==> src/rtl/histo_pkg.sv <==
// Shared definitions for the histogram readout path: controller states,
// the buffered beat format and the default datapath widths.
package histo_pkg;

    localparam int HISTO_DW = 8;
    localparam int HISTO_AW = 8;

    typedef enum logic [1:0] {
        ST_IDLE  = 2'd0,
        ST_RUN   = 2'd1,
        ST_FLUSH = 2'd2
    } rd_state_e;

    typedef struct packed {
        logic [HISTO_DW-1:0] count;
        logic                last;
    } beat_t;

endpackage

==> src/rtl/histo_readout_ctrl_fifo.sv <==
// Two-entry beat buffer between the bin RAM read return and the stream stage.
// Entry 0/1 are written alternately; the head entry is presented combinationally.
module histo_beat_fifo #(
    parameter int P_W = 9
) (
    input  logic           aclk,
    input  logic           areset,
    input  logic           push_i,
    input  logic [P_W-1:0] push_data_i,
    input  logic           pop_i,
    output logic [P_W-1:0] head_o,
    output logic [1:0]     count_o
);

    logic       wr_ptr_q;
    logic       rd_ptr_q;
    logic [1:0] count_q;
    logic [1:0] count_d;
    logic       do_pop;
    logic       do_push;

    assign do_pop  = pop_i && (count_q != 2'd0);
    // A push into a full buffer is dropped; the controller's credit never lets it happen.
    assign do_push = push_i && ((count_q != 2'd2) || do_pop);
    assign count_d = count_q + {1'b0, do_push} - {1'b0, do_pop};

    genvar gi;
    generate
        for (gi = 0; gi < 2; gi++) begin : g_entry
            logic [P_W-1:0] data_q;
            always_ff @(posedge aclk or posedge areset) begin
                if (areset) begin
                    data_q <= '0;
                end else if (do_push && (wr_ptr_q == 1'(gi))) begin
                    data_q <= push_data_i;
                end
            end
        end
    endgenerate

    always_ff @(posedge aclk or posedge areset) begin
        if (areset) begin
            wr_ptr_q <= 1'b0;
            rd_ptr_q <= 1'b0;
            count_q  <= 2'd0;
        end else begin
            if (do_push) wr_ptr_q <= ~wr_ptr_q;
            if (do_pop)  rd_ptr_q <= ~rd_ptr_q;
            count_q <= count_d;
        end
    end

    assign head_o  = rd_ptr_q ? g_entry[1].data_q : g_entry[0].data_q;
    assign count_o = count_q;

endmodule

==> src/rtl/histo_readout_ctrl.sv <==
// Walks the histogram bin RAM from address 0 upward, streams each count as a
// beat (last on the top bin) and optionally clears every bin as it is read.
module histo_readout_ctrl
    import histo_pkg::*;
#(
    parameter int P_DW          = HISTO_DW,
    parameter int P_AW          = HISTO_AW,
    parameter bit P_CLR_ON_READ = 1'b1
) (
    input  logic            aclk,
    input  logic            areset,
    input  logic            start_i,
    output logic            busy_o,
    output logic            done_o,
    output logic            mem_rd_en_o,
    output logic [P_AW-1:0] mem_rd_addr_o,
    input  logic [P_DW-1:0] mem_rd_data_i,
    output logic            mem_wr_en_o,
    output logic [P_AW-1:0] mem_wr_addr_o,
    output logic [P_DW-1:0] mem_wr_data_o,
    output logic [P_DW-1:0] histo_data_o,
    output logic            histo_data_valid_o,
    output logic            histo_data_last_o,
    input  logic            tready_i
);

    localparam logic [P_AW-1:0] LAST_ADDR = '1;

    rd_state_e       state_q, state_d;
    logic [P_AW-1:0] rd_addr_q, rd_addr_d;
    logic            done_q, done_d;
    logic            inflight_q;
    logic [P_AW-1:0] inflight_addr_q;

    logic [1:0]      fifo_count;
    logic [P_DW:0]   fifo_head;
    logic            fifo_valid;
    logic            pop;
    logic            rd_issue;
    logic [2:0]      credit_used;

    assign fifo_valid  = (fifo_count != 2'd0);
    assign pop         = fifo_valid && tready_i;
    // Slots the buffer will hold after this cycle, counting the read already in flight.
    assign credit_used = {1'b0, fifo_count} + {2'b0, inflight_q} - {2'b0, pop};
    assign rd_issue    = (state_q == ST_RUN) && (credit_used < 3'd2);

    always_comb begin
        state_d   = state_q;
        rd_addr_d = rd_addr_q;
        done_d    = 1'b0;
        case (state_q)
            ST_IDLE: begin
                if (start_i) begin
                    state_d   = ST_RUN;
                    rd_addr_d = '0;
                end
            end
            ST_RUN: begin
                if (rd_issue) begin
                    if (rd_addr_q == LAST_ADDR) state_d = ST_FLUSH;
                    else rd_addr_d = rd_addr_q + P_AW'(1);
                end
            end
            ST_FLUSH: begin
                if (credit_used == 3'd0) begin
                    state_d = ST_IDLE;
                    done_d  = 1'b1;
                end
            end
            default: state_d = ST_IDLE;
        endcase
    end

    always_ff @(posedge aclk or posedge areset) begin
        if (areset) begin
            state_q         <= ST_IDLE;
            rd_addr_q       <= '0;
            done_q          <= 1'b0;
            inflight_q      <= 1'b0;
            inflight_addr_q <= '0;
        end else begin
            state_q    <= state_d;
            rd_addr_q  <= rd_addr_d;
            done_q     <= done_d;
            inflight_q <= rd_issue;
            if (rd_issue) inflight_addr_q <= rd_addr_q;
        end
    end

    histo_beat_fifo #(
        .P_W(P_DW + 1)
    ) u_fifo (
        .aclk       (aclk),
        .areset     (areset),
        .push_i     (inflight_q),
        .push_data_i({mem_rd_data_i, (inflight_addr_q == LAST_ADDR)}),
        .pop_i      (pop),
        .head_o     (fifo_head),
        .count_o    (fifo_count)
    );

    assign busy_o             = (state_q != ST_IDLE);
    assign done_o             = done_q;
    assign mem_rd_en_o        = rd_issue;
    assign mem_rd_addr_o      = rd_addr_q;
    // The clear lands in the return cycle, one address behind the read port.
    assign mem_wr_en_o        = inflight_q && P_CLR_ON_READ;
    assign mem_wr_addr_o      = inflight_addr_q;
    assign mem_wr_data_o      = '0;
    assign histo_data_valid_o = fifo_valid;
    assign histo_data_o       = fifo_valid ? fifo_head[P_DW:1] : '0;
    assign histo_data_last_o  = fifo_valid && fifo_head[0];

endmodule

==> config.mk <==
export PLATFORM = asap7
export DESIGN_NAME = histo_readout_ctrl
export DESIGN_NICKNAME = d
export VERILOG_FILES = /design/src/rtl/histo_pkg.sv /design/src/rtl/histo_readout_ctrl_fifo.sv /design/src/rtl/histo_readout_ctrl.sv
export SDC_FILE = /design/constraint.sdc
export NUM_CORES = 1
export LEC_CHECK = 0
export ABC_CLOCK_PERIOD_IN_PS = 300
export BUFFER_PORTS_ARGS = -buffer_cell BUFx2_ASAP7_75t_R
export CAP_MARGIN = 20
export CORE_UTILIZATION = 50
export CORNER = TC
export CTS_CLUSTER_DIAMETER = 40
export DETAILED_ROUTE_END_ITERATION = 8
export PLACE_DENSITY = 0.81
export SYNTH_ARGS = -nofsm -noshare
export SYNTH_HDL_FRONTEND = slang
export SYNTH_SLANG_ARGS = --single-unit
export TNS_END_PERCENT = 100
==> constraint.sdc <==
# times in ps, capacitances in fF
create_clock -name aclk -period 300 [get_ports aclk]
set_clock_uncertainty 20 [all_clocks]
set_input_delay 90 -clock aclk [delete_from_list [all_inputs] [get_ports aclk]]
set_output_delay 90 -clock aclk [all_outputs]
set_load 5 [all_outputs]
# == Yosys cells after proc, flatten, opt, wreduce, memory -nomap -nowiden ==
# Index checks and enable logic that the tools add are counted.
# word_totals
inputBits,12
regBits,42
output_inout_bits,38
# classes
addsub,5
n_bitwise,2
n_lt_le_gt_ge,1
eq_ne,10
mux,13
reduce_logical,15
# op_table
cell,count
2-to-1 mux 8 bit,4
== test 8 bit (second input constant),2
case mux 8 bit (2 select lines),1
!= test 2 bit (second input constant),5
2-to-1 mux 9 bit,1
adder 8 x 1 -> 8 bit (second input constant),1
2-to-1 mux 2 bit,4
AND reduction 4 bit,2
logical AND 1 bit,7
case mux 2 bit (3 select lines),1
nonzero test 2 bit,3
adder 2 x 1 -> 3 bit,1
logical NOT 3 bit,1
< comparator 3 x 2 -> 1 bit (second input constant),1
subtractor 3 x 1 -> 3 bit,1
adder 2 x 1 -> 2 bit,1
== test 2 x 1 -> 1 bit (second input constant),1
== test 2 bit (second input constant),1
logical NOT 2 bit,1
2-to-1 mux 1 bit,2
!= test 2 x 1 -> 1 bit (second input constant),1
inverter 1 bit,2
subtractor 2 x 1 -> 2 bit,1
logical OR 1 bit,1

# == Longest topological paths before layout ==
# Gate-level depths: netlist of the first run.
# logic_depth
word_depth,7
ltp_mapped,7

# == Hierarchy ==
# From an unflattened synthesis of the first run, not the netlist that was laid out.
# unflattened
hier_cells,267
hier_area_um2,35.925
# modules_own_cells
module,cells_each,instances,area_each_um2
histo_beat_fifo,128,1,18.240
histo_readout_ctrl,139,1,17.686

# == Worst setup path before layout of the first run ==
# No wires, ideal clock.
# synth_timing
path_kind,input to output
startpoint,input port tready_i
endpoint,output port mem_rd_en_o
cell_stages,5
setup_slack_ps,-54.1
arrival_ps,244.1
path_buffers,1
cell_sequence,OA21x2 AO21x1 BUFx2 NAND2x1 INVx1
# synth_via
elab_chain_len,4
# synth_rtl
item,line,rtl
"start, declared",histo_readout_ctrl.sv:24,input logic tready_i
logical AND 1 bit,histo_readout_ctrl.sv:43,assign pop = fifo_valid && tready_i;
subtractor 3 x 1 -> 3 bit,histo_readout_ctrl.sv:45,"assign credit_used = {1'b0, fifo_count} + {2'b0, inflight_q} - {2'b0, pop};"
< comparator 3 x 2 -> 1 bit,histo_readout_ctrl.sv:46,assign rd_issue = (state_q == ST_RUN) && (credit_used < 3'd2);
logical AND 1 bit,histo_readout_ctrl.sv:46,
"end, declared",histo_readout_ctrl.sv:15,"output logic mem_rd_en_o,"
# No other way between the ends.

# == Final worst setup path of the first run ==
# layout_timing
startpoint,register u_fifo.count_q[1] (netlist: u_fifo.count_o[1])
endpoint,output port histo_data_o[0]
# layout_via
elab_chain_len,2
# layout_rtl
item,line,rtl
"start, declared",histo_readout_ctrl_fifo.sv:17,logic [1:0] count_q;
"start signal, assigned",histo_readout_ctrl_fifo.sv:49,count_q <= count_d;
nonzero test 2 bit,histo_readout_ctrl.sv:42,assign fifo_valid = (fifo_count != 2'd0);
2-to-1 mux 8 bit,histo_readout_ctrl.sv:112,assign histo_data_o = fifo_valid ? fifo_head[P_DW:1] : '0;
"end, declared",histo_readout_ctrl.sv:21,"output logic [P_DW-1:0] histo_data_o,"
# No other way between the ends.

==> key figures, run 1 <==
Yosys
  • Main combinational cell family by area after synthesis: compound AO/OA/AOI/OAI gates
  • YS warnings: 1
  • Adder-cell share of the synthesized area: 0%
  • Compound-gate portion of the synthesized area: 21.8%
  • Post-synthesis sequential area ratio: 48.5%
  • Synth unique cells: 29
  • Post-synth top flop: DFFASRHQNx1
  • Synthesized area per cell: 0.140 µm²
  • Syn Inst Count: 235
  • Post-synthesis simple-gate area fraction: 17.6%
  • Synthesized flop and latch total: 42
  • Post-Syn Area: 32.8 µm²
  • XOR/XNOR share of the synthesized area: 1.47%
  • Synth async-reset ratio: 100%

Worst hold path
  • Hold path cells: 2
  • Hold WC Path Type: primary input to flip-flop

STA
  • Tcrit/Tclk final: 115%
  • Slew Limit Fails: 0
  • Worst hold slack: 31.5 ps
  • Worst slew pin tran: 134 ps
  • Final Hold Vio Count: 0
  • Fmax: 2.89 GHz
  • Slew headroom: 58.2%
  • PnR worst setup slack: -45.4 ps
  • RSZ-0062 raised after global routing: true
  • Min cycle time layout: 345 ps
  • Setup-failing EPs final: 20

Detailed routing
  • Via density per instance: 5.94
  • WL final: 678 µm
  • M4 routed WL: 71 µm
  • WL per Instance: 1.60 µm
  • Starting DRC count in detailed routing: 53
  • DR vias: 2,520
  • Wire length on M3: 356 µm
  • Wire length on M2: 223 µm
  • Routed Antenna Nets: 0
  • DRC: 0
  • Iteration count of the initial detailed-routing pass: 3

Worst setup path
  • Endpoint type of the worst setup path: output port
  • Worst reg-to-reg path cell count: 6
  • Worst setup SP type: flip-flop
  • CP arrival: 235 ps
  • Crit path kind: flip-flop to output port
  • Req. time, crit path: 190 ps
  • Critical path fanouts, max: 6

Layout
  • Non-Filler Instances: 424
  • Nets: 377
  • Most frequent cells in the layout: 48 x BUFx3, 42 x DFFASRHQNx1, 42 x TIEHIx1
  • Syn-to-layout area delta: 38.7%
  • Most common cell after layout, fill and taps aside: BUFx3
  • # diodes: 0
  • Layout fillers: 344
  • Share of post-route cells with drive strength above 1: 47.0%

Power
  • PD cells: 27,100 nW/µm²
  • Leakage power: 36.4 nW
  • VDD IR max: 5.66 mV

Placed design
  • PortBufs: 41
  • HPWL after DPL: 468 µm
  • Placed insts: 393
  • GP Congestion: 0.538

Floorplanning
  • Die Span Y: 10.1 µm
  • Die Width: 10.1 µm
  • Row count: 29
  • IO Pins: 50
  • Die area: 102 µm²
  • Core Region: 63.0 µm²
  • Initial Utilization: 52.1%

Global routing
  • Vias in the first global route: 2,393
  • First-pass GRT wire length: 1100 µm
  • Largest net degree at the start of global routing: 43
  • GR Overflow Total: 0
  • GRT Total Usage: 8.48%

CTS
  • Num CTS Buffers: 5
  • CTS Sinks: 42
  • CTS tree: built
  • H-Tree Depth: 2
  • Root Buffer: BUFx2
  • CTS Hold Buffers Added: 0
  • Clk slew on worst S/H paths: 39 ps
  • Clock tree buffer depth: 2
  • Later-pin clock latency in the skew report: 56 ps

Run
  • Max-cap viol count: 0

Status
  • Failing checks: setup timing
  • Outcome: finished, violations left
worst paths after layout:
path | start | end | slack [ps]
max in group asynchronous | areset | u_fifo.g_entry[0].data_q[6] | 171
setup reg to reg | mem_rd_addr_o[4] | mem_rd_addr_o[5] | -16
hold / removal | mem_rd_data_i[1] | u_fifo.g_entry[1].data_q[2] | 31
hold reg to reg | mem_wr_addr_o[0] | mem_wr_addr_o[0] | 38
min in group asynchronous | areset | u_fifo.count_o[0] | 47
setup / recovery | u_fifo.count_o[1] | histo_data_o[0] | -45
power by group:
| group | switching, mW | internal, mW |
|---|---|---|
| Combinational | 0.409 | 0.434 |
| Sequential | 0.0455 | 0.262 |
| Clock | 0.0551 | 0.0309 |
| Total | 0.509 | 0.727 |
metal layers:
layer / vias to the layer above / GRT usage (%) / part of all wire (%)
M3: 154 / 18.1 / 53
M6: 0 / 0 / 0
M7: - / 0 / 0
M2: 1369 / 17.2 / 33
M1: 966 / - / -
M5: 0 / 2.87 / 3.8
M4: 31 / 3.12 / 10
critical path, stage by stage, from the launching register on:
cell         delay, ps
DFFASRHQNx1         72
BUFx3               30
NAND2x2             14
OA211x2             41
BUFx6f              22
metrics by stage:
stage | utilization (%) | setup TNS, ps | area, µm² | worst slack (ps) | total power [mW]
floorplan | - | -218 | 35.0 | -29.8 | 0.855
global placement | 64.8 | -126 | 40.8 | -32.9 | 0.996
detailed placement | 64.8 | -157 | 40.8 | -35.5 | 1.00
CTS | 70.6 | -501 | 44.5 | -43.6 | 1.21
global route | 72.3 | -746 | 45.5 | -56.0 | 1.28
finish | 72.3 | -553 | 45.5 | -45.4 | 1.24
cells in the mapped netlist (2+ instances only):
cell type	n	area (µm²)
AND2x2	3	0.262
AND3x1	3	0.262
AND4x1	2	0.204
AO21x1	18	1.57
AO22x2	2	0.292
BUFx2	19	1.39
DFFASRHQNx1	42	15.9
INVx1	35	1.53
NAND2x1	32	2.80
NOR2x1	7	0.612
OA211x2	11	1.28
OA21x2	28	2.86
OAI21x1	5	0.583
OAI22x1	2	0.292
OR2x2	4	0.350
OR3x1	4	0.350
OR4x1	3	0.306
OR5x1	2	0.233
XNOR2x2	3	0.481
logic make-up after synthesis:
group / after synthesis
AOI/OAI and AO/OA: 68
xor gates and xnor gates: 3
buffers and inverters: 57
DFF: 42
other: 2
and+or+nand+nor: 63
area by class of cell:
type | count | area (µm²) | area share, %
sequential | 42 | 15.9 | 35.0
multi-input combinational | 135 | 13.8 | 30.3
timing repair buffer | 96 | 9.54 | 20.9
tie | 50 | 2.19 | 4.80
inverter | 35 | 1.71 | 3.75
tap | 58 | 1.69 | 3.71
clock buffer | 6 | 0.539 | 1.18
clock inverter | 2 | 0.146 | 0.320
flip-flops by register name, indices dropped and copies added, names as in the netlist:
signal                 cells
u_fifo.rd_ptr_q            1
mem_wr_en_o                1
u_fifo.count_o             2
state_q                    2
mem_wr_addr_o              8
u_fifo.g_entry.data_q     18
done_o                     1
mem_rd_addr_o              8
u_fifo.wr_ptr_q            1
timing repair:
| action | 4_1_cts | 5_1_grt |
|---|---|---|
| pin swaps | 10 | 9 |
| setup endpoints to repair | 29 | 40 |
| setup buffers | 15 | 6 |
| gates cloned | 1 | 2 |
| gates resized for setup | 63 | 18 |
Note: power is estimated with default switching activity, not from simulation.
==> run 2, diff against run 1 <==
--- a/config.mk
+++ b/config.mk
@@ -7,12 +7,13 @@
 export LEC_CHECK = 0
 export ABC_CLOCK_PERIOD_IN_PS = 300
 export BUFFER_PORTS_ARGS = -buffer_cell BUFx2_ASAP7_75t_R
-export CAP_MARGIN = 20
+export CAP_MARGIN = 30
 export CORE_UTILIZATION = 50
 export CORNER = TC
 export CTS_CLUSTER_DIAMETER = 40
 export DETAILED_ROUTE_END_ITERATION = 8
 export PLACE_DENSITY = 0.81
+export RECOVER_POWER = 100
 export SYNTH_ARGS = -nofsm -noshare
 export SYNTH_HDL_FRONTEND = slang
 export SYNTH_SLANG_ARGS = --single-unit
==> run 2 against run 1 <==
  * The flow still finishes with violations (setup timing)
  * Worst setup slack worse by 0.70 ps
  * Utilization is 0.14 points lower
  * First-iteration DRC count stayed put
  * Sequential share of layout area is 0.067 points higher
  * Non-clock buffer count stayed put
  * Combinational power is 0.5% lower
  * Register-to-register slack hardly changed
  * Die area stayed put
  * Global-route usage stayed put
  * Final area is 0.19% lower
  * Power is 0.30% lower
  * Largest cell class unchanged
==> key figures, run 2 (synthesized netlist as in run 1, its figures left out) <==
Status
  • Outcome: finished, violations left
  • Failing checks: setup timing

Layout
  • Post-layout instance area: 45.4 µm² (-0.19%)
  • Most common cell after layout, fill and taps aside: BUFx3
  • Most frequent cells in the layout: 43 x BUFx3, 42 x DFFASRHQNx1, 42 x TIEHIx1
  • Layout fillers: 342 (-0.58%)
  • Non-Filler Instances: 424 (unchanged)
  • Seq. cell area: 15.9 µm² (unchanged)
  • Share of post-route cells with drive strength above 1: 46.7% (-0.27 points)
  • Area of the multi-input gates: 13.8 µm² (-0.11%)
  • Syn-to-layout area delta: 38.4%
  • Nets: 377 (unchanged)
  • # diodes: 0 (unchanged)
  • Max reg flops: 18 (unchanged)
  • Most flop-heavy register: u_fifo.g_entry.data_q

Floorplanning
  • Die Width: 10.1 µm (unchanged)
  • Die Span Y: 10.1 µm (unchanged)
  • Initial Utilization: 52.1% (unchanged)
  • Die area: 102 µm² (unchanged)
  • Core Region: 63.0 µm² (unchanged)
  • Row count: 29 (unchanged)
  • IO Pins: 50 (unchanged)

Global routing
  • M3 usage: 18.1% (unchanged)
  • M2 usage: 17.2% (unchanged)
  • Largest net degree at the start of global routing: 43 (unchanged)
  • Vias in the first global route: 2,393 (unchanged)
  • GR peak layer: M3
  • GRT Total Usage: 8.48% (unchanged)
  • GR Overflow Total: 0 (unchanged)
  • M4 Use GR: 3.12% (unchanged)
  • First-pass GRT wire length: 1100 µm (unchanged)

Placed design
  • PortBufs: 41 (unchanged)
  • DP Area: 40.8 µm² (unchanged)
  • GP Congestion: 0.538 (unchanged)
  • HPWL after DPL: 468 µm (unchanged)
  • Post-place setup slack: -35.5 ps (unchanged)
  • Placed insts: 393 (unchanged)

Detailed routing
  • Via density per instance: 5.93 (-0.24%)
  • M4 routed WL: 72 µm (+1.4%)
  • WL per Instance: 1.60 µm (-0.15%)
  • Starting DRC count in detailed routing: 53 (unchanged)
  • WL final: 677 µm (-0.15%)
  • Wire length on M2: 223 µm (unchanged)
  • DR vias: 2,514 (-0.24%)
  • Routed Antenna Nets: 0 (unchanged)
  • DRC: 0 (unchanged)
  • Iteration count of the initial detailed-routing pass: 3 (unchanged)
  • Wire length on M3: 355 µm (-0.28%)

Power
  • VDD IR max: 5.64 mV (-0.34%)
  • Leakage power: 36.1 nW (-0.71%)
  • PD cells: 27,100 nW/µm² (-0.10%)

STA
  • Slew Limit Fails: 0 (unchanged)
  • Fmax: 2.89 GHz (-0.20%)
  • Worst slew pin tran: 190 ps (+56.3 ps)
  • Tcrit/Tclk final: 115% (+0.23 points)
  • Final Hold Vio Count: 0 (unchanged)
  • Min cycle time layout: 346 ps (+0.697 ps)
  • RSZ-0062 raised after global routing: true
  • Setup-failing EPs final: 20 (unchanged)
  • PnR worst setup slack: -46.1 ps (-0.697 ps)
  • Slew headroom: 40.6% (-18 points)

CTS
  • H-Tree Depth: 2 (unchanged)
  • CTS tree: built
  • Root Buffer: BUFx2
  • CTS Sinks: 42 (unchanged)
  • Clock tree buffer depth: 2 (unchanged)
  • Clk slew on worst S/H paths: 39 ps (about the same)
  • Later-pin clock latency in the skew report: 56 ps (about the same)
  • Num CTS Buffers: 5 (unchanged)

Worst setup path
  • Req. time, crit path: 190 ps (about the same)
  • Critical path fanouts, max: 3 (-3)
  • CP arrival: 236 ps (about the same)
  • Crit path kind: flip-flop to output port
  • Worst setup SP type: flip-flop
  • Endpoint type of the worst setup path: output port

Run
  • Max-cap viol count: 0 (unchanged)

Worst hold path
  • Hold WC Path Type: primary input to flip-flop
-- run 2: changes by cell type in the layout (fill, tap and decap cells not counted) --
cell	previous run	this run
BUFx3	48	43
BUFx2	27	32
AO21x1	17	18
AO21x2	1	0
-- run 2: worst paths after layout --
check	from	slack (ps)	endpoint	cells after the start
setup / recovery	mem_wr_en_o	-46	mem_rd_en_o	5
hold / removal	mem_rd_data_i[1]	31	u_fifo.g_entry[1].data_q[2]	2
setup reg to reg	mem_rd_addr_o[4]	-15	mem_rd_addr_o[5]	6
hold reg to reg	mem_wr_addr_o[0]	38	mem_wr_addr_o[0]	1
max in group asynchronous	areset	149	u_fifo.g_entry[0].data_q[6]	3
min in group asynchronous	areset	66	u_fifo.count_o[0]	3
-- run 2: critical path, cell delays in order (launching register included) --
cell,delay [ps]
DFFASRHQNx1,74
OA21x2,29
AO21x1,30
NAND2x2,16
INVx2,10
BUFx6f,20
-- run 2: what timing repair did --
action / in CTS / in global routing
pin swaps: 10 / 9
setup endpoints to repair: 29 / 40
cloned: 1 / 2
setup buffers: 15 / 6
gates resized for setup: 63 / 18
hold buffers: 0 / 0
-- run 2: layout make-up --
cell class                 instances  area share, %
inverter                          35           3.75
timing repair buffer              96           20.8
clock inverter                     2          0.321
tap                               58           3.72
clock buffer                       6           1.19
tie                               50           4.81
sequential                        42           35.0
multi-input combinational        135           30.3
-- run 2: report_power, final --
part / internal (mW) / switching (mW) / leakage, nW
clock network: 0.0309 / 0.0551 / 0.733
registers: 0.262 / 0.0455 / 7.30
logic: 0.431 / 0.408 / 28.1
-- run 2: routing by layer --
layer / up-vias / part of all wire (%)
M7: - / 0
M6: 0 / 0
M5: 0 / 3.8
M4: 31 / 11
M3: 154 / 52
M2: 1363 / 33
M1: 966 / -
-- run 2: metrics by stage --
stage / utilization (%) / power [mW] / hold WS (ps) / setup TNS, ps
floorplan: - / 0.855 / 35.2 / -218
global placement: 64.8 / 0.996 / 37.8 / -126
detailed placement: 64.8 / 1.00 / 39.5 / -157
CTS: 70.6 / 1.21 / 31.1 / -501
global route: 72.1 / 1.28 / 26.7 / -740
finish: 72.1 / 1.23 / 31.5 / -550
==> run 3, diff against run 2 <==
--- a/config.mk
+++ b/config.mk
@@ -8,8 +8,10 @@
 export ABC_CLOCK_PERIOD_IN_PS = 300
 export BUFFER_PORTS_ARGS = -buffer_cell BUFx2_ASAP7_75t_R
 export CAP_MARGIN = 30
+export CORE_MARGIN = 0.5
 export CORE_UTILIZATION = 50
 export CORNER = TC
+export CTS_BUF_LIST = BUFx8_ASAP7_75t_R
 export CTS_CLUSTER_DIAMETER = 40
 export DETAILED_ROUTE_END_ITERATION = 8
 export PLACE_DENSITY = 0.81
==> run 3 against run 2 <==
  * The run still ends with setup timing unresolved
  * Hold slack improved by 5.3 ps
  * Flip-flop and latch count unchanged
  * Worst setup slack better by 15 ps
  * Critical path depth is 1 lower
  * Fmax rose by 4.5%
  * Register-to-register slack better by 4 ps
  * Global-route usage increased by 1.3 points
  * Die area is 19% lower
  * Via count is 3.4% lower
  * Wire length down 12%
  * Non-clock buffer count fell by 14
  * First-iteration DRC count down 26%
  * Highest routed layer unchanged
==> key figures, run 3 (synthesized netlist as in run 1, its figures left out) <==
Worst setup path
  • Worst path max stage delay: 65 ps (-8 ps)
  • Critical path fanouts, max: 6 (+3)
  • Req. time, crit path: 190 ps (about the same)
  • RR Startpoint: mem_rd_addr_o[0]
  • R2R Setup Slk: -11 ps (+4 ps)
  • CP cell instances: BUFx3 > NAND2x2 > OA211x2 > BUFx6f
  • CP delay by family, top: flip-flops
  • Slowest cell on crit path: DFFASRHQNx1
  • Crit path kind: flip-flop to output port
  • CP arrival: 221 ps (-15 ps)
  • Buf/Inv on CP: 2 (unchanged)
  • Endpoint type of the worst setup path: output port
  • RR Endpoint: mem_rd_addr_o[1]
  • Worst setup SP type: flip-flop
  • Worst reg-to-reg path cell count: 6 (unchanged)

Floorplanning
  • Initial Utilization: 52.1% (unchanged)
  • IO Pins: 50 (unchanged)
  • Die Width: 9.10 µm (-9.9%)
  • Die area: 82.9 µm² (-19%)
  • Core Region: 63.0 µm² (unchanged)
  • Row count: 29 (unchanged)
  • Die Span Y: 9.10 µm (-9.9%)

Placed design
  • GP Congestion: 0.513 (-4.6%)
  • PortBufs: 41 (unchanged)
  • Post-place setup slack: -29.9 ps (+5.59 ps)
  • HPWL after DPL: 422 µm (-9.8%)
  • DP Area: 40.5 µm² (-0.64%)

STA
  • Slew Limit Fails: 0 (unchanged)
  • RSZ-0062 raised after global routing: true
  • Worst slew pin tran: 185 ps (-5.07 ps)
  • Worst hold slack: 36.8 ps (+5.35 ps)
  • Min cycle time layout: 331 ps (-15.1 ps)
  • Fmax: 3.02 GHz (+4.5%)
  • Final Hold Vio Count: 0 (unchanged)
  • PnR worst setup slack: -31.1 ps (+15.1 ps)
  • Setup-failing EPs final: 17 (-15%)
  • Tcrit/Tclk final: 110% (-5.0 points)
  • Slew headroom: 42.2% (+1.6 points)

Status
  • Failing checks: setup timing
  • Outcome: finished, violations left

Power
  • Flop pwr share: 25.1% (about the same)
  • Internal: 0.737 mW (+1.8%)
  • Leakage power: 33.3 nW (-7.8%)
  • Total power: 1.23 mW (about the same)
  • NetSw: 0.496 mW (-2.6%)
  • PD cells: 27,900 nW/µm² (+2.7%)
  • Clock Power Share: 10.0% (+3.0 points)
  • Combinational power share: 64.9% (-3.2 points)
  • Switching share of power: 40.2% (-1.1 points)
  • VDD IR max: 6.68 mV (+18%)

Layout
  • # diodes: 0 (unchanged)
  • Syn-to-layout area delta: 34.7%
  • Core Util, Final: 70.2% (-1.9 points)
  • Post-layout instance area: 44.2 µm² (-2.7%)
  • Most flop-heavy register: u_fifo.g_entry.data_q
  • Share of post-route cells with drive strength above 1: 42.6% (-4.1 points)
  • Max reg flops: 18 (unchanged)
  • Nets: 363 (-3.7%)
  • Most frequent cells in the layout: 42 x DFFASRHQNx1, 42 x TIEHIx1, 35 x BUFx3

Detailed routing
  • Iteration count of the initial detailed-routing pass: 3 (unchanged)
  • DRC: 0 (unchanged)
  • DR vias: 2,428 (-3.4%)
  • WL per Instance: 1.45 µm (-9.1%)
  • Starting DRC count in detailed routing: 39 (-26%)
  • Routed Antenna Nets: 0 (unchanged)
  • WL final: 595 µm (-12%)
  • Via density per instance: 5.92 (-0.12%)

Global routing
  • GR Overflow Total: 0 (unchanged)
  • Largest net degree at the start of global routing: 43 (unchanged)
  • Vias in the first global route: 2,335 (-2.4%)
  • GRT Total Usage: 9.81% (+1.3 points)
  • First-pass GRT wire length: 1010 µm (-7.6%)

Worst hold path
  • Hold WC Path Type: flip-flop to flip-flop
  • Hold EP: mem_wr_addr_o[0]
  • Hold path startpoint: mem_wr_addr_o[0]
  • Hold path cells: 1 (-1)

CTS
  • CTS Hold Buffers Added: 0 (unchanged)
  • Num CTS Buffers: 5 (unchanged)
  • Clock tree buffer depth: 2 (unchanged)
  • CTS Sinks: 42 (unchanged)
  • CTS tree: built
  • Root Buffer: BUFx8
  • H-Tree Depth: 2 (unchanged)
  • Clk slew on worst S/H paths: 16 ps (-23 ps)
  • Later-pin clock latency in the skew report: 48 ps (-9 ps)

Run
  • Max-cap viol count: 0 (unchanged)
==> run 3: cell type report <==
type	instances	area (µm²)
fillers	348	18.8
well taps	58	1.69
inverters	35	1.60
multi-input cells	135	13.8
repair buffers	82	7.87
flip-flops and latches	42	15.9
clock buffers	6	1.05
clock inverters	2	0.102
tie cells	50	2.19
==> run 3: metal layers <==
metal	vias to the layer above	GRT usage, %	wire [µm]
M7	-	0	0
M6	0	0	0
M5	0	2.36	15
M4	30	2.27	60
M3	147	21.6	315
M2	1313	21.2	203
M1	938	-	-
==> run 3: power by group through the flow <==
stage	logic [mW]	registers [mW]	clock network [mW]
5_1_grt	0.831	0.314	0.129
2_1_floorplan	0.545	0.310	0
4_1_cts	0.773	0.310	0.124
3_3_place_gp	0.673	0.315	0
3_5_place_dp	0.679	0.315	0
6_report	0.800	0.310	0.123
==> run 3: worst max-delay path by stage <==
stage / start / end / slack, ps / cells past startpoint
2_1_floorplan: mem_rd_addr_o[0] / mem_wr_addr_o[0] / -30 / 7
3_3_place_gp: tready_i / mem_rd_en_o / -29 / 6
3_5_place_dp: tready_i / mem_rd_en_o / -30 / 6
4_1_cts: u_fifo.count_o[1] / histo_data_last_o / -30 / 4
5_1_grt: u_fifo.count_o[1] / histo_data_last_o / -38 / 4
6_report: u_fifo.count_o[1] / histo_data_last_o / -31 / 4
==> run 3: timing repair <==
| action | CTS | global route |
|---|---|---|
| pin swaps | 8 | 3 |
| cloned | 2 | 0 |
| endpoints found under the setup margin | 21 | 26 |
| gates resized for setup | 39 | 12 |
| setup buffers | 8 | 4 |
==> run 3: through the flow <==
step,TNS (ps),std cells
after floorplan,-218,283
after global placement,-170,388
after detailed placement,-162,388
after CTS,-322,406
after global routing,-456,410
final,-346,410
